File: src/rtl/wb_trace_buffer.sv
// Write-back commit trace FIFO (first-word-fall-through) with occupancy, sticky overflow and commit counter.
// Latency: push-to-valid 1 cycle; head fields combinational from storage. Optional macro TRACE_X0_FILTER_EN drops x0 writes.
// Backpressure: trace_ready_i pops the head; commits arriving while full without a pop are dropped and flag overflow_o.
module wb_trace_buffer #(
  parameter int DEPTH = 8
) (
  input  logic                     clk,
  input  logic                     resetn,
  input  logic                     regfile_we_i,
  input  logic                     stall_wb_i,
  input  logic [4:0]               regfile_waddr_i,
  input  logic [31:0]              regfile_wdata_i,
  input  logic [31:0]              pc_wb_i,
  output logic                     trace_valid_o,
  input  logic                     trace_ready_i,
  output logic [31:0]              trace_pc_o,
  output logic [4:0]               trace_waddr_o,
  output logic [31:0]              trace_wdata_o,
  output logic [$clog2(DEPTH):0]   level_o,
  output logic                     overflow_o,
  output logic [31:0]              commit_cnt_o
);

  localparam int AW = $clog2(DEPTH);
  localparam logic [AW:0] FULL_LVL = (AW+1)'(DEPTH);

  typedef struct packed {
    logic [31:0] pc;
    logic [4:0]  waddr;
    logic [31:0] wdata;
  } trace_ent_t;

  trace_ent_t    mem [DEPTH];
  trace_ent_t    head;
  logic [AW-1:0] wr_ptr;
  logic [AW-1:0] rd_ptr;
  logic [AW-1:0] head_idx;
  logic [AW:0]   level;
  logic          commit;
  logic          full;
  logic          pop;
  logic          push;

`ifdef TRACE_X0_FILTER_EN
  assign commit = regfile_we_i & ~stall_wb_i & (regfile_waddr_i != 5'd0);
`else
  assign commit = regfile_we_i & ~stall_wb_i;
`endif

  // A pop frees the slot in the same edge, so push+pop at full is accepted.
  assign full = (level == FULL_LVL);
  assign pop  = (level != '0) & trace_ready_i;
  assign push = commit & (~full | pop);

  // When empty, point at the last popped slot so the head holds its last value.
  assign head_idx = (level == '0) ? rd_ptr - AW'(1) : rd_ptr;
  assign head     = mem[head_idx];

  always_ff @(posedge clk) begin
    if (resetn && push) begin
      mem[wr_ptr] <= '{pc: pc_wb_i, waddr: regfile_waddr_i, wdata: regfile_wdata_i};
    end
  end

  always_ff @(posedge clk) begin
    if (!resetn) begin
      wr_ptr       <= '0;
      rd_ptr       <= '0;
      level        <= '0;
      overflow_o   <= 1'b0;
      commit_cnt_o <= '0;
    end else begin
      if (push) wr_ptr <= wr_ptr + AW'(1);
      if (pop)  rd_ptr <= rd_ptr + AW'(1);
      case ({push, pop})
        2'b10:   level <= level + (AW+1)'(1);
        2'b01:   level <= level - (AW+1)'(1);
        default: level <= level;
      endcase
      if (commit && full && !pop) overflow_o <= 1'b1;
      if (commit) commit_cnt_o <= commit_cnt_o + 32'd1;
    end
  end

  assign trace_valid_o = (level != '0);
  assign level_o       = level;
  assign trace_pc_o    = head.pc;
  assign trace_waddr_o = head.waddr;
  assign trace_wdata_o = head.wdata;

endmodule
File: config.mk
export PLATFORM = asap7
export DESIGN_NAME = wb_trace_buffer
export DESIGN_NICKNAME = d
export VERILOG_FILES = /design/src/rtl/wb_trace_buffer.sv
export SDC_FILE = /design/constraint.sdc
export NUM_CORES = 1
export LEC_CHECK = 0
export BUFFER_PORTS_ARGS = -buffer_cell BUFx2_ASAP7_75t_R
export CAP_MARGIN = 40
export CELL_PAD_IN_SITES_DETAIL_PLACEMENT = 1
export CELL_PAD_IN_SITES_GLOBAL_PLACEMENT = 1
export CORE_MARGIN = 1
export CORE_UTILIZATION = 45
export CORNER = TC
export CTS_CLUSTER_SIZE = 16
export DETAILED_ROUTE_END_ITERATION = 10
export GPL_ROUTABILITY_DRIVEN = 0
export PLACE_DENSITY = 0.85
export SLEW_MARGIN = 20
export SYNTH_ARGS = -nofsm -noshare
export SYNTH_HDL_FRONTEND = slang
export SYNTH_SLANG_ARGS = --single-unit
File: constraint.sdc
# times in ps, capacitances in fF
create_clock -name clk -period 490 [get_ports clk]
set_input_delay 73.5 -clock clk [delete_from_list [all_inputs] [get_ports clk]]
set_output_delay 73.5 -clock clk [all_outputs]
set_load 2 [all_outputs]
==> results.yml, run 1 <==
status:
  status: "finished, violations left"
  failed_checks: "setup timing"
critical_path:
  reg2reg_from: "level_o[3]"
  worstPathRequired_ps: 417
  rr_worst_depth: 11
  cp.arrival_ps: 451
  crit_path_max_fanout: 91
  start_kind: "flip-flop"
  reg2reg_slack_ps: 71
  rr_endpoint: "level_o[2]"
  setup.worst_path.start: "rd_ptr[0]"
  cp-end-kind: "primary output"
  critPathKind: "flip-flop to primary output"
detailed_routing:
  drt_iter0_markers: 793
  ant_nets: 0
  top_layer_used: "M5"
  vias: 30760
  drc: 0
  drt-total-wl_um: 10640
  dr.pass1.iters: 4
  dr_wl_m4_um: 1168
  dr_wl_m3_um: 5148
  wl_per_cell_um: 2.900
  routed_via_density: 8.380
  wl_m2_um: 4105
clock_network:
  clk_pin_slew_ps: 15
  clk_path_buf_depth: 3
  clock_latency_ps: 103
  cts_buffers: 43
  cts_num_sinks: 595
  cts_tree: "done"
  cts-root-buf: "BUFx8"
  cts_max_level: 2
  cts-hold-fix-buffers: 0
job:
  max-cap-violations: 0
synth:
  synth_warnings: 1
  ys_async_sr_fraction: 0
  netlist_area_um2: 434.3
  synth_comb_area_leader: "simple AND/OR/NAND/NOR gates"
  synth_flop_cell: "DFFHQNx1"
  synth_top_cell_area_share: 0.3995
  syn_area_per_cell_um2: 0.1278
  synth_compound_area_frac: 0.2353
  ys_seq_elements: 595
  seq_area_frac_synth: 0.3995
  ys_types: 37
  synth-adder-area-share: 0.0004700
  synth_top_area_cell: "DFFHQNx1"
  syn_nets: 3473
  synthXorXnorAreaFrac: 0.008461
  yosys.area_share.simple: 0.2805
  synthTopCellsByArea: "DFFHQNx1, AO21x1, AND2x2"
  synthesis.instances: 3398
sta:
  fmax_ghz: 1.907
  holdWs_ps: 7.723
  finalCritPeriodShare: 1.070
  period_needed_ps: 524.4
  maxSlewHeadroom: 0.1894
  drv_slew: 0
  finClkSkew_ps: 11.96
  hold_violations: 0
  worst_slack_ps: -34.45
  rsz0062_at_grt: "yes"
  tightest_slew_ps: 259.4
  setup_viol: 69
min_path:
  hp-class: "primary input to flip-flop"
  holdPathStages: 2
  min_to: "rd_ptr[1]"
  min_from: "resetn"
floorplan:
  die_h_um: 33.06
  pin_count: 181
  coreArea_um2: 954.1
  die_w_um: 33.06
  start_util: 0.4552
  rows: 114
  dieArea_um2: 1093
cells_and_area:
  final_nets: 3448
  layout_commonest_cell: "DFFHQNx1"
  design_area_um2: 463.3
  num_antenna_cells: 0
  drive_above_1_share: 0.2627
  final_util: 0.4857
  area_growth_pct: 6.695
  nFillCells: 6057
  layout_common_cells: "DFFHQNx1, AO21x1, AND2x2, NOR2x1, NAND2x1"
power:
  p_leak_nw: 460.5
  power_density_nw_per_um2: 16440
  peakVddDrop_v: 0.009914
global_route:
  grt_max_degree: 105
  grt-ovfl-total: 0
  track_usage: 0.1115
  grt_pass1_vias: 28480
  grt_pass1_wl_um: 15840
place:
  placed_area_um2: 435.1
  dpl.hpwl_um: 6075
  io_buffers: 180
-- where the power goes --
group | leakage, nW | internal (mW) | switching [mW] | total [mW]
Clock | 22.6 | 0.615 | 0.520 | 1.14
Combinational | 308 | 2.18 | 2.32 | 4.51
Sequential | 130 | 1.81 | 0.158 | 1.97
-- cell families after synthesis --
family | after synthesis
AO/OA/AOI/OAI | 970
adder cells (fa/ha/maj) | 1
buffers and inverters | 441
XOR/XNOR | 22
AND/OR/NAND/NOR | 1369
flip-flops | 595
-- state kept, by name (all words and copies together), names as in the netlist --
| signal | flops |
|---|---|
| commit_cnt_o | 32 |
| level_o | 4 |
| mem | 552 |
| overflow_o | 1 |
| rd_ptr | 3 |
| wr_ptr | 3 |
-- metrics by stage --
step | power [mW] | setup TNS (ps) | std cells | setup slack [ps]
after global routing | 7.855 | -2080 | 3670 | -38.76
final | 7.617 | -1380 | 3670 | -34.45
after CTS | 7.277 | -656.4 | 3649 | -15.44
after global placement | 5.728 | 0 | 3564 | 40.30
after detailed placement | 5.748 | 0 | 3564 | 33.26
after floorplan | 5.039 | 0 | 3398 | 110.0
-- cells in the mapped netlist, types with 69 or more instances --
library cell,count
OR3x1,157
OR4x1,79
AND3x1,164
NOR2x1,298
OAI21x1,158
AO32x1,69
DFFHQNx1,595
OA21x2,124
AO21x1,473
AND2x2,351
NAND2x1,288
AOI22x1,69
BUFx2,310
-- worst max path at each step --
| stage | end | cells past startpoint | slack (ps) |
|---|---|---|---|
| floorplan | trace_pc_o[11] | 8 | 110 |
| detailed placement | trace_pc_o[17] | 7 | 33 |
| finish | trace_pc_o[9] | 7 | -34 |
| CTS | trace_wdata_o[26] | 8 | -15 |
| global route | trace_pc_o[1] | 6 | -39 |
| global placement | trace_pc_o[19] | 7 | 40 |
-- repair_timing --
| item | in CTS | in global routing |
|---|---|---|
| cloned | 9 | 11 |
| endpoints found under the setup margin | 69 | 69 |
| setup buffers | 20 | 10 |
| pin swaps | 92 | 61 |
| resized for setup | 127 | 79 |
-- layer usage --
metal  vias to the layer above  GRT usage
M1                       11550          -
M2                       17210     0.2664
M3                        1793     0.2302
M4                         202    0.02717
M5                           0    0.01728
M6                           0          0
M7                           -          0
-- critical path: stages, from the launching register on --
cell and delay, ps:
DFFHQNx3 83, BUFx3 37, BUFx10 41, AND2x2 54, AO21x1 21, AO21x1 24, AOI22x1 17, BUFx3 22
-- final cells by class --
| class | count | area (um^2) | share of cell area |
|---|---|---|---|
| tap | 286 | 8.340 | 0.01800 |
| timing repair buffer | 304 | 34.31 | 0.07404 |
| clock inverter | 1 | 0.1458 | 0.0003147 |
| sequential | 595 | 173.5 | 0.3746 |
| inverter | 66 | 2.989 | 0.006451 |
| clock buffer | 55 | 14.48 | 0.03125 |
| multi-input combinational | 2363 | 229.5 | 0.4954 |
Note: power is estimated with default switching activity, not from simulation.
==> inputs of run 2 (changes only) <==
==> constraint.sdc (replaced) <==
# times in ps, capacitances in fF
create_clock -name clk -period 636 [get_ports clk]
set_input_delay 95.4 -clock clk [delete_from_list [all_inputs] [get_ports clk]]
set_output_delay 95.4 -clock clk [all_outputs]
set_load 2 [all_outputs]
==> run 2 against run 1 <==
Against the previous run:
- the flow finishes with violations (slew limit)
- sequential share of layout area is 1.3 points higher
- non-clock buffer count is 72 lower
- wire length is 5.5% lower
- final cell count is 2.0% lower
- hold slack better by 23 ps
- die area stayed put
- clock skew is 1.6 ps lower
- critical path type unchanged
- critical endpoint is now trace_pc_o[3]
- largest power group unchanged
- highest routed layer is now M6
==> results.yml, run 2 (synthesized netlist as in run 1, its figures left out) <==
power:
  power_mw: 5.247
  peakVddDrop_v: 0.006763
  p_leak_nw: 431.1
  power_density_nw_per_um2: 11710
sta:
  hold_violations: 0
  worst_slack_ps: 2.300
  period_needed_ps: 633.7
  setup_viol: 0
  maxSlewHeadroom: -0.5084
  holdWs_ps: 30.83
  finalCritPeriodShare: 0.9964
  drv_slew: 62
  tns_ps: 0
  rsz0062_at_grt: "no"
  tightest_slew_ps: 482.7
  finClkSkew_ps: 10.34
  fmax_ghz: 1.578
detailed_routing:
  wl_m2_um: 3933
  dr.pass1.iters: 5
  vias: 30090
  drc: 0
  dr_wl_m4_um: 950
  wl_per_cell_um: 2.798
  drt_iter0_markers: 642
  drt-total-wl_um: 10060
  ant_nets: 0
  routed_via_density: 8.369
  dr_wl_m3_um: 4946
global_route:
  grt-ovfl-total: 0
  track_usage: 0.1063
  grt_pass1_wl_um: 15240
  grt_max_degree: 157
  grt_pass1_vias: 28310
critical_path:
  reg2reg_slack_ps: 131
  start_kind: "flip-flop"
  reg2reg_from: "level_o[0]"
  crit_end: "trace_pc_o[3]"
  setup.worst_path.start: "rd_ptr[2]"
  crit_path_max_fanout: 89
  worstPathRequired_ps: 541
  rr_endpoint: "mem[1][21]"
  rr_worst_depth: 6
  critPathKind: "flip-flop to primary output"
  cp-end-kind: "primary output"
  cp.arrival_ps: 538
cells_and_area:
  largest_reg_flops: 552
  final_nets: 3377
  layout_common_cells: "DFFHQNx1, AO21x1, AND2x2, NOR2x1, NAND2x1"
  num_antenna_cells: 0
  layout_commonest_cell: "DFFHQNx1"
  nFillCells: 5996
  regMostFlops: "mem"
  area_growth_pct: 3.193
  drive_above_1_share: 0.2450
  instances_no_fill: 3596
floorplan:
  pin_count: 181
  dieArea_um2: 1093
  rows: 114
  die_w_um: 33.06
  start_util: 0.4552
  die_h_um: 33.06
  coreArea_um2: 954.1
status:
  status: "finished, violations left"
  failed_checks: "slew limit"
place:
  io_buffers: 180
  dpl.hpwl_um: 5899
  pre_cts_slack_ps: 129.9
  dp.cells: 3540
min_path:
  hp-class: "primary input to flip-flop"
  holdPathStages: 2
job:
  max-cap-violations: 0
clock_network:
  cts_tree: "done"
  cts_max_level: 2
  clk_path_buf_depth: 3
  cts_buffers: 43
  cts_num_sinks: 595
  clk_pin_slew_ps: 15
  clock_latency_ps: 99
  cts-root-buf: "BUFx8"
## run 2: cell count changes in the layout (fill, tap and decap cells not counted), sizes merged
| cell | previous run | this run |
|---|---|---|
| BUF | 359 | 284 |
| XNOR2 | 23 | 24 |
| CKINVDC | 0 | 1 |
| INV | 67 | 66 |
## run 2: power by group
| part | internal (mW) | switching [mW] | total (mW) | leakage [nW] |
|---|---|---|---|---|
| clock | 0.469 | 0.401 | 0.870 | 22.4 |
| sequential | 1.40 | 0.122 | 1.52 | 130 |
| combinational | 1.23 | 1.62 | 2.86 | 279 |
## run 2: what timing repair did
action,in CTS,in global routing
setup buffers,0,0
gates resized for setup,0,2
hold endpoints to repair,0,0
hold buffers,0,0
setup endpoints to repair,0,45
## run 2: worst min-delay path by stage
stage                   startpoint          to  slack [ps]
3_5_place_dp            mem[1][28]  mem[1][28]          52
2_1_floorplan            mem[1][0]   mem[1][0]          50
6_report       regfile_wdata_i[13]  mem[2][13]          31
4_1_cts        regfile_wdata_i[21]  mem[7][21]          23
5_1_grt        regfile_wdata_i[13]  mem[2][13]          24
3_3_place_gp            mem[1][41]  mem[1][41]          51
## run 2: layout make-up
class | count | area, um^2 | area share
clock buffers | 52 | 14.22 | 0.03172
clock inverters | 1 | 0.3499 | 0.0007808
inverters | 66 | 2.989 | 0.006670
multi-input cells | 2364 | 228.2 | 0.5092
flip-flops and latches | 595 | 173.6 | 0.3873
well taps | 286 | 8.340 | 0.01861
repair buffers | 232 | 20.48 | 0.04571
## run 2: worst max-delay path, stage by stage, from the launching register on
cell	delay (ps)
DFFHQNx3	102
INVx4	22
BUFx6f	34
AND3x1	42
BUFx4	49
OR4x1	65
AOI22x1	19
BUFx2	24
## run 2: stage by stage
step	util	area, um^2
floorplan	-	434.3
global placement	0.4527	431.9
detailed placement	0.4536	432.7
CTS	0.4689	447.3
global route	0.4697	448.1
finish	0.4697	448.1
## run 2: metal layers
metal / part of all wire / up-vias / track usage
M7: 0 / - / 0
M6: 0.0021 / 0 / 0
M5: 0.021 / 13 / 0.01804
M4: 0.094 / 194 / 0.02523
M3: 0.49 / 1591 / 0.2222
M2: 0.39 / 16890 / 0.2501
M1: - / 11410 / -
